The PDK used here is ASAP7 with modified .lib files: the timing, capacitance and power values were changed, while the .lef, .gds and wire RC files are unchanged. All results below are for the modified .lib, and differ from what the original PDK gives.

[src/rtl/sentinel_scan_engine.sv]
// Sentinel scan engine: sequentially reads a word buffer and stops at the first word equal to a sentinel.
// Optional build macro SENTINEL_MASK_EN adds a cfg_mask port and masked compare.
module sentinel_scan_engine #(
    parameter int DATA_W = 32,
    parameter int ADDR_W = 10
) (
    input  logic              ACLK,
    input  logic              ARESET,
    input  logic              start,
    input  logic              abort,
    input  logic [ADDR_W-1:0] cfg_base,
    input  logic [ADDR_W-1:0] cfg_len,
    input  logic [DATA_W-1:0] cfg_sentinel,
`ifdef SENTINEL_MASK_EN
    input  logic [DATA_W-1:0] cfg_mask,
`endif
    output logic              mem_rd_en,
    output logic [ADDR_W-1:0] mem_rd_addr,
    input  logic [DATA_W-1:0] mem_rd_data,
    output logic              busy,
    output logic              done,
    output logic              irq_req,
    output logic              res_found,
    output logic [ADDR_W-1:0] res_index,
    output logic [ADDR_W-1:0] res_count
);

    typedef enum logic [1:0] {IDLE = 2'd0, SCAN = 2'd1, FIN = 2'd2} state_t;

    state_t            state_q, state_d;
    logic [ADDR_W-1:0] base_q, base_d, len_q, len_d;
    logic [DATA_W-1:0] sent_q, sent_d;
    logic [ADDR_W-1:0] issue_q, issue_d, off_q, off_d, cmp_cnt_q, cmp_cnt_d;
    logic              vld_q, vld_d, abort_q, abort_d;
    logic              res_found_q, res_found_d;
    logic [ADDR_W-1:0] res_index_q, res_index_d, res_count_q, res_count_d;
    logic              scan, issue_ok, cmp, word_eq, hit, last, drained, finish;

`ifdef SENTINEL_MASK_EN
    logic [DATA_W-1:0] mask_q, mask_d;
    assign word_eq = (mem_rd_data & mask_q) == (sent_q & mask_q);
`else
    assign word_eq = mem_rd_data == sent_q;
`endif

    // abort_q marks the cycle after a sampled abort: nothing issues and the in-flight word is dropped.
    // A zero-length scan drains through one SCAN cycle with nothing issued, giving done in cycle 2.
    always_comb begin
        scan     = state_q == SCAN;
        issue_ok = scan && !abort_q && (issue_q != len_q);
        cmp      = scan && vld_q && !abort_q;
        hit      = cmp && word_eq;
        last     = cmp && (off_q == len_q - 1'b1);
        drained  = scan && !vld_q && (issue_q == len_q);
        finish   = scan && (abort_q || hit || last || drained);
    end

    always_ff @(posedge ACLK) begin
        if (ARESET) begin
            state_q     <= IDLE;
            base_q      <= '0;
            len_q       <= '0;
            sent_q      <= '0;
            issue_q     <= '0;
            off_q       <= '0;
            cmp_cnt_q   <= '0;
            vld_q       <= 1'b0;
            abort_q     <= 1'b0;
            res_found_q <= 1'b0;
            res_index_q <= '0;
            res_count_q <= '0;
`ifdef SENTINEL_MASK_EN
            mask_q      <= '0;
`endif
        end else begin
            state_q     <= state_d;
            base_q      <= base_d;
            len_q       <= len_d;
            sent_q      <= sent_d;
            issue_q     <= issue_d;
            off_q       <= off_d;
            cmp_cnt_q   <= cmp_cnt_d;
            vld_q       <= vld_d;
            abort_q     <= abort_d;
            res_found_q <= res_found_d;
            res_index_q <= res_index_d;
            res_count_q <= res_count_d;
`ifdef SENTINEL_MASK_EN
            mask_q      <= mask_d;
`endif
        end
    end

    always_comb begin
        state_d = state_q;
        case (state_q)
            IDLE:    if (start) state_d = SCAN;
            SCAN:    if (finish) state_d = FIN;
            FIN:     state_d = IDLE;
            default: state_d = IDLE;
        endcase
    end

    always_comb begin
        base_d      = base_q;
        len_d       = len_q;
        sent_d      = sent_q;
        issue_d     = issue_q;
        off_d       = issue_q;
        cmp_cnt_d   = cmp_cnt_q;
        vld_d       = issue_ok && !finish;
        abort_d     = scan && !finish && abort;
        res_found_d = res_found_q;
        res_index_d = res_index_q;
        res_count_d = res_count_q;
`ifdef SENTINEL_MASK_EN
        mask_d      = mask_q;
`endif
        if (state_q == IDLE && start) begin
            base_d      = cfg_base;
            len_d       = cfg_len;
            sent_d      = cfg_sentinel;
            issue_d     = '0;
            cmp_cnt_d   = '0;
            res_found_d = 1'b0;
            res_index_d = '0;
            res_count_d = '0;
`ifdef SENTINEL_MASK_EN
            mask_d      = cfg_mask;
`endif
        end
        if (issue_ok) issue_d = issue_q + 1'b1;
        if (cmp) cmp_cnt_d = cmp_cnt_q + 1'b1;
        if (finish) begin
            res_found_d = 1'b0;
            res_index_d = '0;
            if (abort_q) begin
                res_count_d = cmp_cnt_q;
            end else if (hit) begin
                res_found_d = 1'b1;
                res_index_d = off_q;
                res_count_d = off_q + 1'b1;
            end else begin
                res_count_d = len_q;
            end
        end
    end

    always_comb begin
        busy        = scan;
        done        = state_q == FIN;
        irq_req     = state_q == FIN;
        mem_rd_en   = issue_ok;
        mem_rd_addr = issue_ok ? base_q + issue_q : '0;
        res_found   = res_found_q;
        res_index   = res_index_q;
        res_count   = res_count_q;
    end

endmodule

[config.mk]
export PLATFORM = asap7
export DESIGN_NAME = sentinel_scan_engine
export DESIGN_NICKNAME = d
export VERILOG_FILES = /design/src/rtl/sentinel_scan_engine.sv
export SDC_FILE = /design/constraint.sdc
export NUM_CORES = 1
export LEC_CHECK = 0
export BUFFER_PORTS_ARGS = -buffer_cell BUFx3_ASAP7_75t_R
export CAP_MARGIN = 20
export CORE_UTILIZATION = 55
export CORNER = TC
export DETAILED_ROUTE_END_ITERATION = 12
export PLACE_DENSITY = 0.79
export REMOVE_ABC_BUFFERS = 1
export SLEW_MARGIN = 0
export SYNTH_ARGS = -nofsm -noshare
export SYNTH_HDL_FRONTEND = slang
export SYNTH_SLANG_ARGS = --single-unit
export TC_NLDM_LIB_FILES = /design/modified/asap7sc7p5t_AO_RVT_TT_nldm_211120.lib /design/modified/asap7sc7p5t_INVBUF_RVT_TT_nldm_220122.lib /design/modified/asap7sc7p5t_OA_RVT_TT_nldm_211120.lib /design/modified/asap7sc7p5t_SIMPLE_RVT_TT_nldm_211120.lib /design/modified/asap7sc7p5t_SEQ_RVT_TT_nldm_220123.lib
[constraint.sdc]
# times in ps, capacitances in fF
create_clock -name ACLK -period 590 [get_ports ACLK]
set_clock_uncertainty 20 [all_clocks]
set_input_delay 29.5 -clock ACLK [delete_from_list [all_inputs] [get_ports ACLK]]
set_output_delay 29.5 -clock ACLK [all_outputs]
set_load 3 [all_outputs]
[asap7_excerpts/config.mk]
# From asap7/config.mk (excerpt)
# The design's config.mk overrides what is set with ?=.
export DONT_USE_CELLS          = *x1p*_ASAP7* *xp*_ASAP7*
export DONT_USE_CELLS          += SDF* ICG*
export PLACE_DENSITY ?= 0.60
export MIN_ROUTING_LAYER       ?= M2
export MIN_CLK_ROUTING_LAYER   ?= M4
export MAX_ROUTING_LAYER       ?= M7
[asap7_excerpts/tech.lef]
# From asap7/lef/asap7_tech_1x_201209.lef (excerpt)
LAYER M2
  TYPE ROUTING ;
  DIRECTION HORIZONTAL ;
  WIDTH 0.018 ;
  PITCH 0.045 0.036 ;
END M2
LAYER M3
  TYPE ROUTING ;
  DIRECTION VERTICAL ;
  PITCH 0.036 ;
  WIDTH 0.018 ;
END M3
LAYER M4
  TYPE ROUTING ;
  DIRECTION HORIZONTAL ;
  PITCH 0.048 ;
  WIDTH 0.024 ;
END M4
LAYER M5
  TYPE ROUTING ;
  DIRECTION VERTICAL ;
  PITCH 0.048 ;
  WIDTH 0.024 ;
END M5
LAYER M6
  TYPE ROUTING ;
  DIRECTION HORIZONTAL ;
  PITCH 0.064 ;
  WIDTH 0.032 ;
END M6
LAYER M7
  TYPE ROUTING ;
  DIRECTION VERTICAL ;
  PITCH 0.064 ;
  WIDTH 0.032 ;
  TYPE ROUTING ;
  DIRECTION VERTICAL ;
END M7
# From asap7/lef/asap7sc7p5t_28_R_1x_220121a.lef (excerpt)
SITE asap7sc7p5t
  CLASS CORE ;
  SIZE 0.054 BY 0.270 ;
END asap7sc7p5t
[asap7_excerpts/setRC.tcl]
# From asap7/setRC.tcl (excerpt)
# Resistance in kohm and capacitance in fF, per um of wire. Final timing uses extracted values instead.
set_layer_rc -layer M2 -resistance 4.62311E-02 -capacitance 1.84542E-01
set_layer_rc -layer M3 -resistance 3.63251E-02 -capacitance 1.53955E-01
set_layer_rc -layer M4 -resistance 2.03083E-02 -capacitance 1.89434E-01
set_layer_rc -layer M5 -resistance 1.93005E-02 -capacitance 1.71593E-01
set_layer_rc -layer M6 -resistance 1.18619E-02 -capacitance 1.76146E-01
set_layer_rc -layer M7 -resistance 1.25311E-02 -capacitance 1.47030E-01
set_wire_rc -signal -resistance 3.23151E-02 -capacitance 1.73323E-01
set_wire_rc -clock -resistance 5.13971E-02 -capacitance 1.44549E-01
[asap7_excerpts/modified/cells.lib]
/* Modified .lib (not the original ASAP7 values) */
/* An excerpt, not the whole library; the values are the modified ones that the flow read. Cells:
   for some kinds of gate, the type with the most instances after synthesis of the first run. It
   also covers part of the worst setup path after layout of the first run. Some of that path's arcs
   have their delay table, with only the index points near the path's slews and loads. Where several
   tables fit an arc's edges, the slowest sets its delay; tables that set no delay on this path are
   left out. Further tables are examples, with their first few index points only. Units and nominal
   conditions, the same in each file, are given once. Other cells, attributes and tables are
   omitted. */
/* /design/modified/asap7sc7p5t_AO_RVT_TT_nldm_211120.lib (modified) */
library (asap7sc7p5t_AO_RVT_TT_nldm_211120) {
  delay_model : table_lookup;
  capacitive_load_unit (1,ff);
  leakage_power_unit : "1pW";
  time_unit : "1ps";
  voltage_unit : "1V";
  nom_voltage : 0.7;
  lu_table_template (delay_template_7x7_x1) {
    variable_1 : input_net_transition;
    variable_2 : total_output_net_capacitance;
  }
  cell (AO32x1_ASAP7_75t_R) {
    area : 0.11664;
    pin (Y) {
      direction : output;
      function : "(A1 * A2 * A3) + (B1 * B2)";
      max_capacitance : 46.08;
      timing () {
        related_pin : "A3";
        timing_sense : positive_unate;
        timing_type : combinational;
        when : "(A1 * A2 * B1 * !B2)";
        cell_fall (delay_template_7x7_x1) {
          index_1 ("5, 10");
          index_2 ("0.72, 1.44");
          values ( \
            "28.3552, 31.6335", \
            "29.6915, 32.958" \
          );
        }
      }
    }
    pin (A1) {
      direction : input;
      capacitance : 0.442111;
      rise_capacitance : 0.43869;
      fall_capacitance : 0.442111;
    }
    pin (A2) {
      direction : input;
      capacitance : 0.366847;
      rise_capacitance : 0.366847;
      fall_capacitance : 0.3636;
    }
    pin (A3) {
      direction : input;
      capacitance : 0.409488;
      rise_capacitance : 0.409488;
      fall_capacitance : 0.405725;
    }
    pin (B1) {
      direction : input;
      capacitance : 0.389885;
      rise_capacitance : 0.389885;
      fall_capacitance : 0.389873;
    }
    pin (B2) {
      direction : input;
      capacitance : 0.352997;
      rise_capacitance : 0.352997;
      fall_capacitance : 0.348017;
    }
  }
  cell (AOI21x1_ASAP7_75t_R) {
    area : 0.11664;
    leakage_power () {
      value : 99.028;
    }
    pin (Y) {
      direction : output;
      function : "(!A1 * !B) + (!A2 * !B)";
      max_capacitance : 23.04;
    }
    pin (A1) {
      direction : input;
      capacitance : 0.979018;
      rise_capacitance : 0.96697;
      fall_capacitance : 0.979018;
    }
    pin (A2) {
      direction : input;
      capacitance : 0.847694;
      rise_capacitance : 0.847694;
      fall_capacitance : 0.846969;
    }
    pin (B) {
      direction : input;
      capacitance : 0.998246;
      rise_capacitance : 0.998246;
      fall_capacitance : 0.996512;
    }
  }
}
/* /design/modified/asap7sc7p5t_INVBUF_RVT_TT_nldm_220122.lib (modified) */
library (asap7sc7p5t_INVBUF_RVT_TT_nldm_211120) {
  lu_table_template (delay_template_7x7_x1) {
    variable_1 : input_net_transition;
    variable_2 : total_output_net_capacitance;
  }
  cell (BUFx2_ASAP7_75t_R) {
    area : 0.0729;
    leakage_power () {
      value : 96.8625;
    }
    pin (Y) {
      direction : output;
      function : "A";
      max_capacitance : 92.16;
    }
    pin (A) {
      direction : input;
      capacitance : 0.560993;
      rise_capacitance : 0.560993;
      fall_capacitance : 0.560941;
    }
  }
  cell (BUFx3_ASAP7_75t_R) {
    area : 0.08748;
    pin (Y) {
      direction : output;
      function : "A";
      max_capacitance : 92.16;
      timing () {
        related_pin : "A";
        timing_sense : positive_unate;
        timing_type : combinational;
        cell_fall (delay_template_7x7_x1) {
          index_1 ("5, 10");
          index_2 ("2.88, 5.76");
          values ( \
            "14.9047, 17.8741", \
            "16.2475, 19.2156" \
          );
        }
      }
    }
    pin (A) {
      direction : input;
      capacitance : 0.661069;
      rise_capacitance : 0.661069;
      fall_capacitance : 0.661044;
    }
  }
  cell (INVx1_ASAP7_75t_R) {
    area : 0.04374;
    leakage_power () {
      value : 69.0644;
    }
    pin (Y) {
      direction : output;
      function : "!A";
      max_capacitance : 46.08;
      timing () {
        related_pin : "A";
        timing_sense : negative_unate;
        timing_type : combinational;
        cell_fall (delay_template_7x7_x1) {
          index_1 ("40, 80");
          index_2 ("11.52, 23.04");
          values ( \
            "29.5103, 49.9013", \
            "37.4199, 57.8369" \
          );
        }
      }
    }
    pin (A) {
      direction : input;
      capacitance : 0.663323;
      rise_capacitance : 0.663323;
      fall_capacitance : 0.663022;
    }
  }
}
/* /design/modified/asap7sc7p5t_OA_RVT_TT_nldm_211120.lib (modified) */
library (asap7sc7p5t_OA_RVT_TT_nldm_211120) {
  lu_table_template (delay_template_7x7_x1) {
    variable_1 : input_net_transition;
    variable_2 : total_output_net_capacitance;
  }
  power_lut_template (power_template_7x7_x1) {
    variable_1 : input_transition_time;
    variable_2 : total_output_net_capacitance;
  }
  cell (OA211x2_ASAP7_75t_R) {
    area : 0.11664;
    leakage_power () {
      value : 188.551;
    }
    pin (Y) {
      direction : output;
      function : "(A1 * B * C) + (A2 * B * C)";
      max_capacitance : 92.16;
      internal_power () {
        related_pin : "C";
        when : "(!A1 * A2 * B)";
        rise_power (power_template_7x7_x1) {
          index_1 ("5, 10, 20");
          index_2 ("1.44, 2.88, 5.76");
          values ( \
            "0.226239, 0.233671, 0.243165", \
            "0.22387, 0.231468, 0.241615", \
            "0.222182, 0.229198, 0.238735" \
          );
        }
      }
    }
    pin (A1) {
      direction : input;
      capacitance : 0.551544;
      rise_capacitance : 0.545929;
      fall_capacitance : 0.551544;
    }
    pin (A2) {
      direction : input;
      capacitance : 0.584106;
      rise_capacitance : 0.583816;
      fall_capacitance : 0.584106;
    }
    pin (B) {
      direction : input;
      capacitance : 0.445008;
      rise_capacitance : 0.445008;
      fall_capacitance : 0.43793;
    }
    pin (C) {
      direction : input;
      capacitance : 0.457033;
      rise_capacitance : 0.457033;
      fall_capacitance : 0.447317;
    }
  }
  cell (OA21x2_ASAP7_75t_R) {
    area : 0.10206;
    pin (Y) {
      direction : output;
      function : "(A1 * B) + (A2 * B)";
      max_capacitance : 92.16;
      timing () {
        related_pin : "B";
        timing_sense : positive_unate;
        timing_type : combinational;
        when : "(A1 * !A2)";
        cell_fall (delay_template_7x7_x1) {
          index_1 ("10, 20, 40, 80");
          index_2 ("1.44, 2.88, 5.76");
          values ( \
            "10.1035, 11.7153, 14.4978", \
            "12.0461, 13.6579, 16.4512", \
            "15.333, 17.0062, 19.8489", \
            "19.866, 21.6667, 24.6263" \
          );
        }
      }
    }
    pin (A1) {
      direction : input;
      capacitance : 0.626793;
      rise_capacitance : 0.618274;
      fall_capacitance : 0.626793;
    }
    pin (A2) {
      direction : input;
      capacitance : 0.660927;
      rise_capacitance : 0.659834;
      fall_capacitance : 0.660927;
    }
    pin (B) {
      direction : input;
      capacitance : 0.647099;
      rise_capacitance : 0.647099;
      fall_capacitance : 0.638575;
    }
  }
}
/* /design/modified/asap7sc7p5t_SIMPLE_RVT_TT_nldm_211120.lib (modified) */
library (asap7sc7p5t_SIMPLE_RVT_TT_nldm_211120) {
  lu_table_template (delay_template_7x7_x1) {
    variable_1 : input_net_transition;
    variable_2 : total_output_net_capacitance;
  }
  power_lut_template (power_template_7x7_x1) {
    variable_1 : input_transition_time;
    variable_2 : total_output_net_capacitance;
  }
  cell (AND3x1_ASAP7_75t_R) {
    area : 0.08748;
    leakage_power () {
      value : 111.844;
    }
    pin (Y) {
      direction : output;
      function : "(A * B * C)";
      max_capacitance : 46.08;
      timing () {
        related_pin : "A";
        timing_sense : positive_unate;
        timing_type : combinational;
        cell_rise (delay_template_7x7_x1) {
          index_1 ("5, 10, 20");
          index_2 ("0.72, 1.44");
          values ( \
            "14.6751, 17.2094", \
            "15.5433, 18.1092", \
            "17.4636, 19.9557" \
          );
        }
      }
    }
    pin (A) {
      direction : input;
      capacitance : 0.654628;
      rise_capacitance : 0.653903;
      fall_capacitance : 0.654628;
    }
    pin (B) {
      direction : input;
      capacitance : 0.613847;
      rise_capacitance : 0.613847;
      fall_capacitance : 0.600622;
    }
    pin (C) {
      direction : input;
      capacitance : 0.613042;
      rise_capacitance : 0.613042;
      fall_capacitance : 0.598597;
    }
  }
  cell (MAJx2_ASAP7_75t_R) {
    area : 0.13122;
    leakage_power () {
      value : 302.827;
    }
    pin (Y) {
      direction : output;
      function : "(A * B) + (A * C) + (B * C)";
      max_capacitance : 92.16;
      timing () {
        related_pin : "A";
        timing_sense : positive_unate;
        timing_type : combinational;
        cell_rise (delay_template_7x7_x1) {
          index_1 ("5, 10, 20");
          index_2 ("1.44, 2.88, 5.76");
          values ( \
            "15.0465, 17.7164, 22.2498", \
            "16.0707, 18.7354, 23.2685", \
            "18.3167, 20.9709, 25.5035" \
          );
        }
      }
    }
    pin (A) {
      direction : input;
      capacitance : 0.537856;
      rise_capacitance : 0.537529;
      fall_capacitance : 0.537856;
    }
    pin (B) {
      direction : input;
      capacitance : 1.01494;
      rise_capacitance : 1.00689;
      fall_capacitance : 1.01494;
    }
    pin (C) {
      direction : input;
      capacitance : 0.863109;
      rise_capacitance : 0.863109;
      fall_capacitance : 0.86236;
    }
  }
  cell (NAND2x1_ASAP7_75t_R) {
    area : 0.08748;
    leakage_power () {
      value : 122.256;
    }
    pin (Y) {
      direction : output;
      function : "(!A) + (!B)";
      max_capacitance : 46.08;
    }
    pin (A) {
      direction : input;
      capacitance : 0.802048;
      rise_capacitance : 0.802048;
      fall_capacitance : 0.772717;
    }
    pin (B) {
      direction : input;
      capacitance : 0.802168;
      rise_capacitance : 0.800963;
      fall_capacitance : 0.802168;
    }
  }
  cell (NAND3x1_ASAP7_75t_R) {
    area : 0.16038;
    pin (Y) {
      direction : output;
      function : "(!A) + (!B) + (!C)";
      max_capacitance : 46.08;
      timing () {
        related_pin : "C";
        timing_sense : negative_unate;
        timing_type : combinational;
        cell_rise (delay_template_7x7_x1) {
          index_1 ("10, 20, 40");
          index_2 ("2.88, 5.76, 11.52, 23.04");
          values ( \
            "15.2491, 22.3236, 36.3202, 64.1452", \
            "17.4642, 24.5779, 38.5351, 66.3448", \
            "22.0535, 29.2001, 43.1346, 70.824" \
          );
        }
      }
    }
    pin (A) {
      direction : input;
      capacitance : 1.0478;
      rise_capacitance : 1.04692;
      fall_capacitance : 1.0478;
    }
    pin (B) {
      direction : input;
      capacitance : 1.02087;
      rise_capacitance : 1.02087;
      fall_capacitance : 0.977808;
    }
    pin (C) {
      direction : input;
      capacitance : 0.97848;
      rise_capacitance : 0.97848;
      fall_capacitance : 0.931354;
    }
  }
  cell (NOR2x1_ASAP7_75t_R) {
    area : 0.08748;
    leakage_power () {
      value : 92.731;
    }
    pin (Y) {
      direction : output;
      function : "(!A * !B)";
      max_capacitance : 46.08;
      timing () {
        related_pin : "A";
        timing_sense : negative_unate;
        timing_type : combinational;
        cell_rise (delay_template_7x7_x1) {
          index_1 ("5, 10, 20");
          index_2 ("0.72, 1.44, 2.88");
          values ( \
            "7.78677, 10.1407, 14.778", \
            "9.04829, 11.4208, 16.0822", \
            "11.0512, 13.6912, 18.3776" \
          );
        }
      }
    }
    pin (A) {
      direction : input;
      capacitance : 0.811102;
      rise_capacitance : 0.780632;
      fall_capacitance : 0.811102;
    }
    pin (B) {
      direction : input;
      capacitance : 0.823916;
      rise_capacitance : 0.823916;
      fall_capacitance : 0.821915;
    }
  }
  cell (OR3x1_ASAP7_75t_R) {
    area : 0.08748;
    leakage_power () {
      value : 152.131;
    }
    pin (Y) {
      direction : output;
      function : "(A) + (B) + (C)";
      max_capacitance : 46.08;
    }
    pin (A) {
      direction : input;
      capacitance : 0.508698;
      rise_capacitance : 0.508698;
      fall_capacitance : 0.506894;
    }
    pin (B) {
      direction : input;
      capacitance : 0.475633;
      rise_capacitance : 0.465899;
      fall_capacitance : 0.475633;
    }
    pin (C) {
      direction : input;
      capacitance : 0.475879;
      rise_capacitance : 0.465237;
      fall_capacitance : 0.475879;
    }
  }
  cell (OR4x1_ASAP7_75t_R) {
    area : 0.10206;
    pin (Y) {
      direction : output;
      function : "(A) + (B) + (C) + (D)";
      max_capacitance : 46.08;
      timing () {
        related_pin : "D";
        timing_sense : positive_unate;
        timing_type : combinational;
        cell_fall (delay_template_7x7_x1) {
          index_1 ("5, 10");
          index_2 ("0.72, 1.44, 2.88, 5.76");
          values ( \
            "20.1707, 22.4096, 26.039, 32.1157", \
            "20.7265, 22.9585, 26.5874, 32.6662" \
          );
        }
      }
    }
    pin (A) {
      direction : input;
      capacitance : 0.51271;
      rise_capacitance : 0.51271;
      fall_capacitance : 0.509548;
    }
    pin (B) {
      direction : input;
      capacitance : 0.474595;
      rise_capacitance : 0.465324;
      fall_capacitance : 0.474595;
    }
    pin (C) {
      direction : input;
      capacitance : 0.471088;
      rise_capacitance : 0.461845;
      fall_capacitance : 0.471088;
    }
    pin (D) {
      direction : input;
      capacitance : 0.48782;
      rise_capacitance : 0.477121;
      fall_capacitance : 0.48782;
    }
  }
  cell (XNOR2x2_ASAP7_75t_R) {
    area : 0.16038;
    leakage_power () {
      value : 373.728;
    }
    pin (Y) {
      direction : output;
      function : "(A * B) + (!A * !B)";
      max_capacitance : 92.16;
      internal_power () {
        related_pin : "B";
        when : "!A";
        rise_power (power_template_7x7_x1) {
          index_1 ("5, 10, 20");
          index_2 ("1.44, 2.88");
          values ( \
            "0.430928, 0.437826", \
            "0.427444, 0.434056", \
            "0.422314, 0.428925" \
          );
        }
      }
    }
    pin (A) {
      direction : input;
      capacitance : 1.01156;
      rise_capacitance : 1.00713;
      fall_capacitance : 1.01156;
    }
    pin (B) {
      direction : input;
      capacitance : 0.977962;
      rise_capacitance : 0.977962;
      fall_capacitance : 0.869201;
    }
  }
  cell (XOR2x2_ASAP7_75t_R) {
    area : 0.16038;
    pin (Y) {
      direction : output;
      function : "(A * !B) + (!A * B)";
      max_capacitance : 92.16;
      timing () {
        related_pin : "A";
        timing_sense : positive_unate;
        timing_type : combinational;
        when : "!B";
        cell_fall (delay_template_7x7_x1) {
          index_1 ("20, 40, 80");
          index_2 ("1.44, 2.88, 5.76");
          values ( \
            "26.4561, 29.563, 34.6468", \
            "32.0687, 35.1774, 40.2745", \
            "40.6665, 43.9261, 49.1792" \
          );
        }
      }
    }
    pin (A) {
      direction : input;
      capacitance : 0.95767;
      rise_capacitance : 0.872713;
      fall_capacitance : 0.95767;
    }
    pin (B) {
      direction : input;
      capacitance : 1.01091;
      rise_capacitance : 1.01091;
      fall_capacitance : 1.00291;
    }
  }
}
/* /design/modified/asap7sc7p5t_SEQ_RVT_TT_nldm_220123.lib (modified) */
library (asap7sc7p5t_SEQ_RVT_TT_nldm_220123) {
  lu_table_template (delay_template_7x7) {
    variable_1 : input_net_transition;
    variable_2 : total_output_net_capacitance;
  }
  power_lut_template (passive_power_template_7x1) {
    variable_1 : input_transition_time;
  }
  cell (DFFHQNx1_ASAP7_75t_R) {
    area : 0.2916;
    leakage_power () {
      value : 222.845;
    }
    pin (QN) {
      direction : output;
      function : "IQN";
      max_capacitance : 46.08;
      timing () {
        related_pin : "CLK";
        timing_sense : non_unate;
        timing_type : rising_edge;
        cell_fall (delay_template_7x7) {
          index_1 ("10, 20, 40");
          index_2 ("5.76, 11.52");
          values ( \
            "48.9836, 62.8033", \
            "51.1773, 65.0019", \
            "54.9494, 68.7842" \
          );
        }
      }
    }
    pin (CLK) {
      direction : input;
      capacitance : 0.474736;
      rise_capacitance : 0.474467;
      fall_capacitance : 0.474736;
      internal_power () {
        when : "(!D * !QN)";
        fall_power (passive_power_template_7x1) {
          index_1 ("5, 10");
          values ( \
            "0.602529, 0.598925" \
          );
        }
      }
    }
    pin (D) {
      direction : input;
      capacitance : 0.558822;
      rise_capacitance : 0.558822;
      fall_capacitance : 0.555706;
    }
    ff (IQN,IQNN) {
      clocked_on : "CLK";
      next_state : "!D";
    }
  }
}
(results with the modified .lib)
### Word-level counts from Yosys, hierarchy flattened

Index checks and enable logic that the tools add are counted.

* bits of input ports: 88
* word-level logic and storage cells: 66
* bits in registers: 107

* add/subtract/negate cells: 5
* mux-type cells: 17
* reductions and logical operators: 24
* eq/ne operators: 8

Operator list (count)
* two-way mux 10 bit: 10
* == test 32 bit: 1
* adder 10 x 1 -> 10 bit, second input constant: 3
* == test 10 bit: 2
* logical AND 1 bit: 13
* adder 10 bit: 1
* != test 10 bit: 1
* subtractor 10 x 1 -> 10 bit, second input constant: 1
* nonzero test 2 bit: 3
* two-way mux 1 bit: 4
* two-way mux 2 bit: 2
* case mux 2 bit (2 select lines): 1
* zero test 1 bit: 3
* logical OR 1 bit: 3
* == test 2 x 1 -> 1 bit, second input constant: 1
* == test 2 bit, second input constant: 1
* zero test 2 bit: 1
* != test 2 x 1 -> 1 bit, second input constant: 1
* != test 2 bit, second input constant: 1
* AND reduction 2 bit: 1

### Longest topological paths before layout

Gate-level depths: netlist of the first run.

* depth after elaboration: 11
* depth in mapped cells: 11
* mapped depth without buffers: 9

### Least setup slack after synthesis of the first run

No wires, ideal clock.

* path kind: reg-to-output
* start point: register issue_q[1]
* end point: output port mem_rd_addr[8]
* buffers on the path: 1
* stages on the path, launching flop included: 11
* path slack: 298.6 ps
* arrival: 241.9 ps
* path through: DFFHQNx1 -> BUFx2 -> AO211x2 -> AOI22x1 -> FAx1 -> MAJx2 -> MAJx2 -> MAJx2 -> MAJx2 -> XNOR2x2 -> AND2x2

* cells in the longest elaborated chain, start to end: 3

Ends and longest elaborated chain
* start, declared: line 33 `logic [ADDR_W-1:0] issue_q, issue_d, off_q, off_d, cmp_cnt_q, cmp_cnt_d;`
* start signal, assigned: line 80 `issue_q <= issue_d;`
* parallel branches: the longest is 2 deep, another holds adder 10 bit
* two-way mux 10 bit (*): line 154 `mem_rd_addr = issue_ok ? base_q + issue_q : '0;`
* end, declared: line 18 `output logic [ADDR_W-1:0] mem_rd_addr,`

Mark *: on every way between the ends.

### Worst setup path in the final report of the first run

* start point: register issue_q[0]
* end point: output port mem_rd_addr[9]

Same word-level chain as after synthesis.

### Cells and area after synthesis of the first run, for the excerpt's cell types

Instances and area
* DFFHQNx1: count 107, total area 31.201 um2
* INVx1: count 69, total area 3.018 um2
* NAND2x1: count 65, total area 5.686 um2
* OA211x2: count 62, total area 7.232 um2
* BUFx2: count 49, total area 3.572 um2
* XNOR2x2: count 48, total area 7.698 um2
* NOR2x1: count 40, total area 3.499 um2
* XOR2x2: count 35, total area 5.613 um2
* OR3x1: count 33, total area 2.887 um2
* OR4x1: count 29, total area 2.960 um2
* OA21x2: count 19, total area 1.939 um2
* AOI21x1: count 17, total area 1.983 um2
* AND3x1: count 17, total area 1.487 um2
* MAJx2: count 5, total area 0.656 um2
* NAND3x1: count 2, total area 0.321 um2
* AO32x1: count 2, total area 0.233 um2
* BUFx3: count 1, total area 0.087 um2
* other types (26): count 125, total area 16.111 um2
* all cells: count 725, total area 96.184 um2

### Slew, load and delay along the final worst setup path of the first run

Loads are pin plus wire capacitance. Wire resistance can move a delay away from a plain table lookup.

* path kind: reg-to-output
* launch clock arrival: 52.1 ps

Arcs
* DFFHQNx1: pins CLK -> QN, transitions rise -> fall, input wire delay 0.0 ps, input transition 23.0 ps, fanout 11, load 9.22 fF, cell delay 59.7 ps
* XOR2x2: pins A -> Y, transitions fall -> fall, input wire delay 0.5 ps, input transition 53.1 ps, fanout 1, load 0.65 fF, cell delay 33.2 ps
* OR4x1: pins D -> Y, transitions fall -> fall, input wire delay 0.1 ps, input transition 8.7 ps, fanout 1, load 1.11 fF, cell delay 21.7 ps
* OR4x1: pins D -> Y, transitions fall -> fall, input wire delay 0.2 ps, input transition 9.3 ps, fanout 2, load 2.14 fF, cell delay 24.6 ps
* NAND3x1: pins C -> Y, transitions fall -> rise, input wire delay 0.1 ps, input transition 13.5 ps, fanout 8, load 6.54 fF, cell delay 24.5 ps
* INVx1: pins A -> Y, transitions rise -> fall, input wire delay 1.3 ps, input transition 44.0 ps, fanout 21, load 16.90 fF, cell delay 38.2 ps
* OA21x2: pins B -> Y, transitions fall -> fall, input wire delay 2.1 ps, input transition 70.5 ps, fanout 1, load 0.62 fF, cell delay 17.8 ps
* AO32x1: pins A3 -> Y, transitions fall -> fall, input wire delay 0.1 ps, input transition 5.1 ps, fanout 1, load 0.74 fF, cell delay 28.5 ps
* OA21x2: pins B -> Y, transitions fall -> fall, input wire delay 0.1 ps, input transition 12.4 ps, fanout 1, load 0.70 fF, cell delay 9.7 ps
* BUFx3: pins A -> Y, transitions fall -> fall, input wire delay 0.0 ps, input transition 5.0 ps, fanout 1, load 3.19 fF, cell delay 15.1 ps

* arrival: 329.9 ps
* data required time: 540.5 ps
* path slack: 210.6 ps

(results with the modified .lib)
==> flow_summary.yaml, run 1 <==
sta:
  rsz0062_at_grt: "no"
  setup_slack_ps: 211
  min_period_ps: 379
  max_freq_mhz: 2640
  finalSetupTns_ps: 0
  setup_viol: 0
  period_share_pct: 64.3
  worst_slew_pin_slew_ps: 135
  slew_violations: 0
  max-slew-margin-rel_pct: 57.8
  hold_viol_final: 0
logic_synthesis:
  synth.area.top_cells: "DFFHQNx1, XNOR2x2, OA211x2, NAND2x1, XOR2x2"
  synth_top_area_share_pct: 32.4
  synth_area_per_cell_um2: 0.133
  synth_area_um2: 96.2
  synth_warnings: 1
  yosysSeqAreaShare_pct: 32.4
  ys_ff_latch: 107
  synth_cell_types: 43
  yosysTopAreaCell: "DFFHQNx1"
  syn_inst: 725
cts:
  cts_htree_levels: 3
  cts-resized-gates: 0
  clockRootBuffer: "BUFx4"
  cts_buffer_depth: 2
  cts_sinks: 107
  clkLatencyLatePin_ps: 54
  cts_tree: "done"
  numCtsBuffers: 9
  clk_pin_slew_ps: 24
floorplan:
  ios: 123
  die_x_um: 15.2
  die_h_um: 15.2
  rows: 48
  start_util_pct: 56.3
  dieArea_um2: 232
  coreArea_um2: 171
routing:
  finalWirelength_um: 2150
  viasPerCell: 7.14
  drtPass1Iterations: 4
  drc_errors: 0
  drtIter0Drc: 232
  detail_route.wl_per_cell_um: 2.03
  antenna_left: 0
  via_count: 7559
min_path:
  min_path_type: "in -> reg"
  holdPathEnd: "cmp_cnt_q[7]"
  hold_depth: 3
  worstHoldStart: "ARESET"
critical_path:
  reg2regPathDepth: 7
  critPathSlowestCell: "DFFHQNx1"
  path_cells: "XOR2x2, OR4x1, OR4x1, NAND3x1, INVx1, OA21x2, AO32x1, OA21x2, BUFx3"
  worstSetupPathType: "reg -> out"
  crit_path_max_incr_delay_ps: 60
  cp.required_ps: 541
  crit_family: "simple AND/OR/NAND/NOR gates"
  r2r-start: "abort_q"
  arrival_ps: 330
  r2r_end: "res_index[0]"
  reg2reg_setup_slack_ps: 257
  startpoint_type: "flip-flop"
  cp_max_fo: 21
  path_buf_inv: 2
  critPathCaptureType: "output pin"
finish:
  syn_to_final_growth_pct: 23.2
  nets: 1047
  stdcell_area_um2: 119
  antennaDiodeCount: 0
  layout-drive-gt1-share_pct: 54.0
power_and_ir_drop:
  power_density_nw_per_um2: 4550
  vdd.ir_drop.worst_uv: 1400
  p_leak_nw: 112
run_status:
  status: "finished clean"
place:
  place_area_um2: 105
  io_buffers: 122
  pre_cts_ws_ps: 265
  dp_hpwl_um: 1490
  finalWeightedCongestion: 0.549
grt:
  grt_pass1_wl_um: 3410
  grt_overflow: 0
  grt_max_degree: 50
  grtUsageTotal_pct: 11.3
  grt_pass1_vias: 7301
flow_run:
  maxCapViolCount: 0
==> repair_timing <==
action	in CTS	in global routing
setup buffers	0	0
hold endpoints to repair	53	0
hold buffers	155	0
==> cells in the mapped netlist <==
cell,number
AO22x1,9
OR3x1,33
AO33x2,10
AND2x4,1
NAND2x1,65
AOI21x1,17
AO21x1,16
OA221x2,1
FAx1,2
XOR2x2,35
XNOR2x1,2
AOI221x1,2
AND5x2,1
OA211x2,62
AND4x2,1
BUFx2,49
OR5x1,5
AND3x2,1
BUFx3,1
AO32x1,2
AOI211x1,2
AND2x2,13
AND3x1,17
AOI22x1,1
OA31x2,6
OR4x1,29
AO31x2,2
OAI21x1,9
OA21x2,19
NAND3x1,2
OR2x2,14
MAJx2,5
DFFHQNx1,107
AO221x1,2
INVx1,69
AND5x1,1
XNOR2x2,48
BUFx6f,11
NOR3x1,4
AND4x1,7
NOR2x1,40
AO211x2,1
OA22x2,1
==> metrics by stage <==
step	instances	utilization, %	power (mW)	hold slack [ps]
after floorplan	664	-	0.366	7.10
after global placement	884	61.2	0.394	24.3
after detailed placement	886	61.5	0.397	23.3
after CTS	1057	69.2	0.536	4.40
after global routing	1058	69.4	0.552	4.34
final	1058	69.4	0.539	2.86
==> worst max path at each step <==
stage          slack, ps       start        endpoint  cells past startpoint
4_1_cts              211  issue_q[0]  mem_rd_addr[9]                      9
2_1_floorplan        238  state_q[1]      issue_q[1]                      5
3_3_place_gp         272     abort_q    res_index[6]                      7
6_report             211  issue_q[0]  mem_rd_addr[9]                      9
3_5_place_dp         265     abort_q    res_index[0]                      7
5_1_grt              199  issue_q[0]  mem_rd_addr[9]                      9
==> cell families (layout without fill, tap and decap cells) <==
kind of cell / Yosys count / in the layout / synth area share [%]
AO/OA/AOI/OAI: 162 / 162 / 20.9
XOR/XNOR: 85 / 85 / 14.2
buffers and inverters: 130 / 367 / 8.61
flip-flops: 107 / 107 / 32.4
adder cells (fa/ha/maj): 7 / 7 / 1.11
AND/OR/NAND/NOR: 234 / 234 / 22.8
==> area by class of cell <==
class	instances	area, um^2
multi-input combinational	488	56.7
fill	841	52.2
sequential	107	31.2
timing repair buffer	282	22.9
inverter	69	3.02
tap	96	2.80
clock buffer	13	1.71
clock inverter	3	0.175
==> power by group <==
group / internal (mW) / switching [mW]
clock network: 0.0536 / 0.0728
registers: 0.241 / 0.0169
logic: 0.0918 / 0.0625
==> placed cells by master (no fill, tap or decap), types with 10 or more instances in the layout <==
master,n
OR2x2,14
NOR2x1,40
BUFx3,124
BUFx2,157
AOI21x1,17
OR3x1,33
INVx1,69
AO33x2,10
OA211x2,62
XOR2x2,35
DFFHQNx1,107
AND3x1,17
NAND2x1,65
OR4x1,29
AO21x1,16
XNOR2x2,48
AND2x2,13
OA21x2,19
==> tightest hold or removal path, delay by kind of cell <==
family / cells / cell delay, ps
buffers and inverters: 2 / 41
AND/OR/NAND/NOR: 1 / 14
==> flip-flops by register name, summed over array words and instances (netlist names) <==
register / cells
res_count: 10
res_index: 10
vld_q: 1
sent_q: 32
issue_q: 10
len_q: 10
res_found: 1
abort_q: 1
cmp_cnt_q: 10
off_q: 10
state_q: 2
base_q: 10
==> routing by layer <==
layer / vias to the layer above / GRT usage [%] / routed length [um]
M2: 4035 / 24.3 / 759
M7: - / 0 / 0
M6: 0 / 0 / 0
M4: 107 / 2.52 / 189
M3: 464 / 24.0 / 1100
M5: 0 / 4.20 / 101
M1: 2953 / - / -
Power figures use the tool's default switching activity.
==> run 2, diff against run 1 <==
==> constraint.sdc (replaced) <==
# times in ps, capacitances in fF
create_clock -name ACLK -period 370 [get_ports ACLK]
set_clock_uncertainty 20 [all_clocks]
set_input_delay 18.5 -clock ACLK [delete_from_list [all_inputs] [get_ports ACLK]]
set_output_delay 18.5 -clock ACLK [all_outputs]
set_load 3 [all_outputs]
(results with the modified .lib)
==> run 2 against run 1 <==
Effect of this change: register-to-register slack worse by 180 ps; final area up 2.7%; critical path type unchanged; clock power up 52%; first-iteration DRC count down 22%; clock-buffer cell count down 2; highest routed layer unchanged; final cell count up 4.8%; largest cell class unchanged.
==> flow_summary.yaml, run 2 (synthesized netlist as in run 1, its figures left out) <==
routing:
  finalWirelength_um: 2200
  drtIter0Drc: 180
  detail_route.wl_per_cell_um: 1.98
  via_count: 7736
  viasPerCell: 6.98
  antenna_left: 0
  drtPass1Iterations: 4
  drc_errors: 0
floorplan:
  dieArea_um2: 232
  start_util_pct: 56.3
  coreArea_um2: 171
  ios: 123
  rows: 48
  die_x_um: 15.2
  die_h_um: 15.2
finish:
  nets: 1098
  layout_commonest_cell: "BUFx2"
  regMostFlops: "sent_q"
  antennaDiodeCount: 0
  nFillCells: 835
  largest_register_ffs: 32
  final_cell_mix: "BUFx2, BUFx3, DFFHQNx1"
  syn_to_final_growth_pct: 26.5
  fin_cells: 1109
  fin_util_pct: 71.3
  stdcell_area_um2: 122
  layout-drive-gt1-share_pct: 56.4
power_and_ir_drop:
  p_clk_share_pct: 22.3
  vdd.ir_drop.worst_uv: 2450
  p_total_mw: 0.858
  seqPwrFrac_pct: 48.0
  power_density_nw_per_um2: 7050
  p_int_mw: 0.608
  p_sw_mw: 0.250
  switching_share_pct: 29.2
  p_comb_share_pct: 29.7
  p_leak_nw: 114
critical_path:
  startpoint_type: "flip-flop"
  critPathCaptureType: "output pin"
  cp_max_fo: 11
  worstSetupPathType: "reg -> out"
  arrival_ps: 322
  cp.required_ps: 332
place:
  io_buffers: 122
  dp.cells: 889
  place_area_um2: 105
  finalWeightedCongestion: 0.564
  dp_hpwl_um: 1440
grt:
  grt_max_degree: 60
  grt_overflow: 0
  grt_pass1_wl_um: 3390
  grtUsageTotal_pct: 11.3
  grt_pass1_vias: 7470
cts:
  cts_sinks: 107
  cts_setup_buffers: 0
  clockRootBuffer: "BUFx4"
  cts_tree: "done"
  clkLatencyLatePin_ps: 55
  clk_pin_slew_ps: 26
  cts_buffer_depth: 2
  cts_htree_levels: 3
  numCtsBuffers: 9
sta:
  setup_viol: 0
  period_share_pct: 97.5
  slew_violations: 0
  max_freq_mhz: 2770
  hold_viol_final: 0
  finalSetupTns_ps: 0
  worst_slew_pin_slew_ps: 172
  rsz0062_at_grt: "no"
  max-slew-margin-rel_pct: 46.3
  min_period_ps: 361
run_status:
  status: "finished clean"
min_path:
  min_path_type: "in -> reg"
flow_run:
  maxCapViolCount: 0
[run 2: repair_timing]
| item | CTS | global route |
|---|---|---|
| hold buffers | 182 | 22 |
| endpoints found under the setup margin | 0 | 1 |
| endpoints found under the hold margin | 53 | 22 |
| resized for setup | 0 | 1 |
[run 2: layout make-up]
class                   count  area, um^2  share of cell area [%]
clock buffers              11        1.31                    1.08
clock inverters             5       0.394                   0.323
inverters                  69        3.02                    2.48
multi-input cells         488        56.7                    46.6
flip-flops and latches    107        31.2                    25.6
well taps                  96        2.80                    2.30
repair buffers            333        26.3                    21.6
[run 2: final timing paths]
check / startpoint / end / slack (ps) / cells past startpoint
worst max-delay path: issue_q[0] / mem_rd_addr[8] / 9 / 10
worst min register to register: cmp_cnt_q[8] / cmp_cnt_q[8] / 26 / 1
worst min-delay path: cfg_sentinel[3] / sent_q[3] / 2 / 5
worst max register to register: abort_q / res_index[2] / 75 / 8
[run 2: power groups by stage]
stage / combinational [mW] / sequential [mW] / clock, mW
2_1_floorplan: 0.161 / 0.422 / 0
3_3_place_gp: 0.204 / 0.425 / 0
3_5_place_dp: 0.207 / 0.426 / 0
4_1_cts: 0.247 / 0.411 / 0.191
5_1_grt: 0.265 / 0.413 / 0.201
6_report: 0.255 / 0.412 / 0.191
[run 2: through the flow]
stage | setup slack [ps] | hold slack [ps]
finish | 9.25 | 1.65
detailed placement | 66.5 | 12.5
floorplan | 18.2 | -3.90
global placement | 71.9 | 12.5
CTS | 5.45 | -1.64
global route | 0.666 | -0.737
[run 2: worst max-delay path, stage by stage, from the launching register on]
cell and delay, ps:
DFFHQNx1 63, AO211x2 36, AOI22x1 12, FAx1 26
MAJx2 21, MAJx2 19, MAJx2 17, MAJx2 16
XNOR2x2 28, AND2x2 12, BUFx3 15
[run 2: layer usage]
layer | track usage (%) | wire length [um] | vias to the layer above
M1 | - | - | 3055
M2 | 24.1 | 792 | 4129
M3 | 23.8 | 1110 | 431
M4 | 2.23 | 171 | 121
M5 | 4.54 | 123 | 0
M6 | 0 | 0 | 0
M7 | 0 | 0 | -
==> run 3, diff against run 2 <==
--- a/config.mk
+++ b/config.mk
@@ -11,7 +11,6 @@
 export CORNER = TC
 export DETAILED_ROUTE_END_ITERATION = 12
 export PLACE_DENSITY = 0.79
-export REMOVE_ABC_BUFFERS = 1
 export SLEW_MARGIN = 0
 export SYNTH_ARGS = -nofsm -noshare
 export SYNTH_HDL_FRONTEND = slang
(results with the modified .lib)
==> run 3 against run 2 <==
Effect of this change: hold slack got worse by 0.71 ps; power is 4.0% higher; combinational power rose by 2%; fmax grew 1.9%; clock power rose by 16%.
==> flow_summary.yaml, run 3 (synthesized netlist as in run 1, its figures left out) <==
place:
  dp_hpwl_um: 1520
  finalWeightedCongestion: 0.580
  io_buffers: 122
routing:
  drtPass1Iterations: 4
  via_count: 7907
  antenna_left: 0
  route.m3.wl_um: 1210
  drtIter0Drc: 287
  drt-m2-wl_um: 804
  finalWirelength_um: 2350
  topRoutingLayerUsed: "M5"
  wl_m4_um: 232
  drc_errors: 0
  detail_route.wl_per_cell_um: 2.11
  viasPerCell: 7.07
finish:
  layout_commonest_cell: "BUFx2"
  syn_to_final_growth_pct: 27.6
  antennaDiodeCount: 0
  nFillCells: 727
  nets: 1107
  final_cell_mix: "BUFx2, BUFx3, DFFHQNx1"
  fin_util_pct: 71.9
  largest_register_ffs: 32
  layout-drive-gt1-share_pct: 56.8
  regMostFlops: "sent_q"
sta:
  finalSetupTns_ps: 0
  min_period_ps: 354
  max_freq_mhz: 2830
  setup_viol: 0
  rsz0062_at_grt: "no"
  hold_viol_final: 0
  slew_violations: 0
  period_share_pct: 95.6
  worst_slew_pin_slew_ps: 143
  max-slew-margin-rel_pct: 55.2
cts:
  cts_setup_buffers: 0
  numCtsBuffers: 9
  clockRootBuffer: "BUFx4"
  cts_sinks: 107
  cts_htree_levels: 3
  clk_pin_slew_ps: 27
  cts_tree: "done"
  clkLatencyLatePin_ps: 54
  cts_buffer_depth: 2
grt:
  grt_max_degree: 81
  grtUsageTotal_pct: 12.0
  grt_pass1_vias: 7552
  grt_pass1_wl_um: 3570
  grt_overflow: 0
power_and_ir_drop:
  p_leak_nw: 115
  vdd.ir_drop.worst_uv: 3120
  p_total_mw: 0.892
  power_density_nw_per_um2: 7270
floorplan:
  die_h_um: 15.2
  start_util_pct: 56.3
  die_x_um: 15.2
  dieArea_um2: 232
  coreArea_um2: 171
  rows: 48
  ios: 123
min_path:
  hold_depth: 3
  worstHoldStart: "ARESET"
  holdPathEnd: "state_q[0]"
  min_path_type: "in -> reg"
critical_path:
  r2r-start: "issue_q[2]"
  r2r_end: "issue_q[6]"
  critPathCaptureType: "output pin"
  cp.required_ps: 332
  startpoint_type: "flip-flop"
  reg2regPathDepth: 9
  arrival_ps: 315
  cp_max_fo: 10
  worstSetupPathType: "reg -> out"
  reg2reg_setup_slack_ps: 85
logic_synthesis:
  syn-num-nets: 815
run_status:
  status: "finished clean"
flow_run:
  maxCapViolCount: 0
-- run 3: worst max path at each step --
stage	startpoint	endpoint	slack, ps
5_1_grt	issue_q[1]	mem_rd_addr[8]	7
3_3_place_gp	issue_q[1]	mem_rd_addr[8]	69
6_report	issue_q[1]	mem_rd_addr[8]	16
4_1_cts	issue_q[1]	mem_rd_addr[8]	4
3_5_place_dp	issue_q[1]	mem_rd_addr[8]	66
2_1_floorplan	issue_q[1]	mem_rd_addr[8]	90
-- run 3: cell type report --
type                            count  area [um^2]  share of cell area, %
Multi-Input combinational cell    488         56.7                   46.2
Sequential cell                   107         31.2                   25.4
Timing Repair Buffer              342         26.9                   21.9
Inverter                           69         3.02                   2.46
Tap cell                           96         2.80                   2.28
Clock buffer                       12         1.74                   1.41
Clock inverter                      4        0.379                  0.309
-- run 3: repair_timing --
action / in CTS / in global routing
setup endpoints to repair: 0 / 1
hold buffers: 182 / 30
gates resized for setup: 0 / 1
endpoints found under the hold margin: 53 / 30
-- run 3: metrics by stage --
stage / hold WS, ps / area [um^2] / cells / setup WS, ps
6_report: 0.943 / 123 / 1118 / 16.1
4_1_cts: -2.51 / 121 / 1088 / 4.18
5_1_grt: 2.37 / 123 / 1118 / 6.87
2_1_floorplan: -0.555 / 96.2 / 725 / 89.6
3_5_place_dp: 12.1 / 105 / 890 / 66.1
3_3_place_gp: 12.0 / 105 / 890 / 69.1
-- run 3: critical path: stages, from the launching register on --
cell      delay (ps)
DFFHQNx2          59
AO211x2           29
AOI22x1           17
FAx1              21
MAJx2             23
MAJx2             22
MAJx2             20
MAJx2             19
XNOR2x2           24
AND2x2            13
BUFx3             15
-- run 3: per-layer routing --
layer	global-route usage, %	vias to the layer above
M3	25.0	495
M7	0	-
M1	-	3072
M6	0	0
M4	2.73	102
M5	4.50	0
M2	26.0	4238
-- run 3: power breakdown --
| part | switching [mW] | total (mW) | internal [mW] |
|---|---|---|---|
| logic | 0.105 | 0.259 | 0.153 |
| clock network | 0.127 | 0.222 | 0.0949 |
| registers | 0.0266 | 0.411 | 0.385 |
| total | 0.259 | 0.892 | 0.633 |
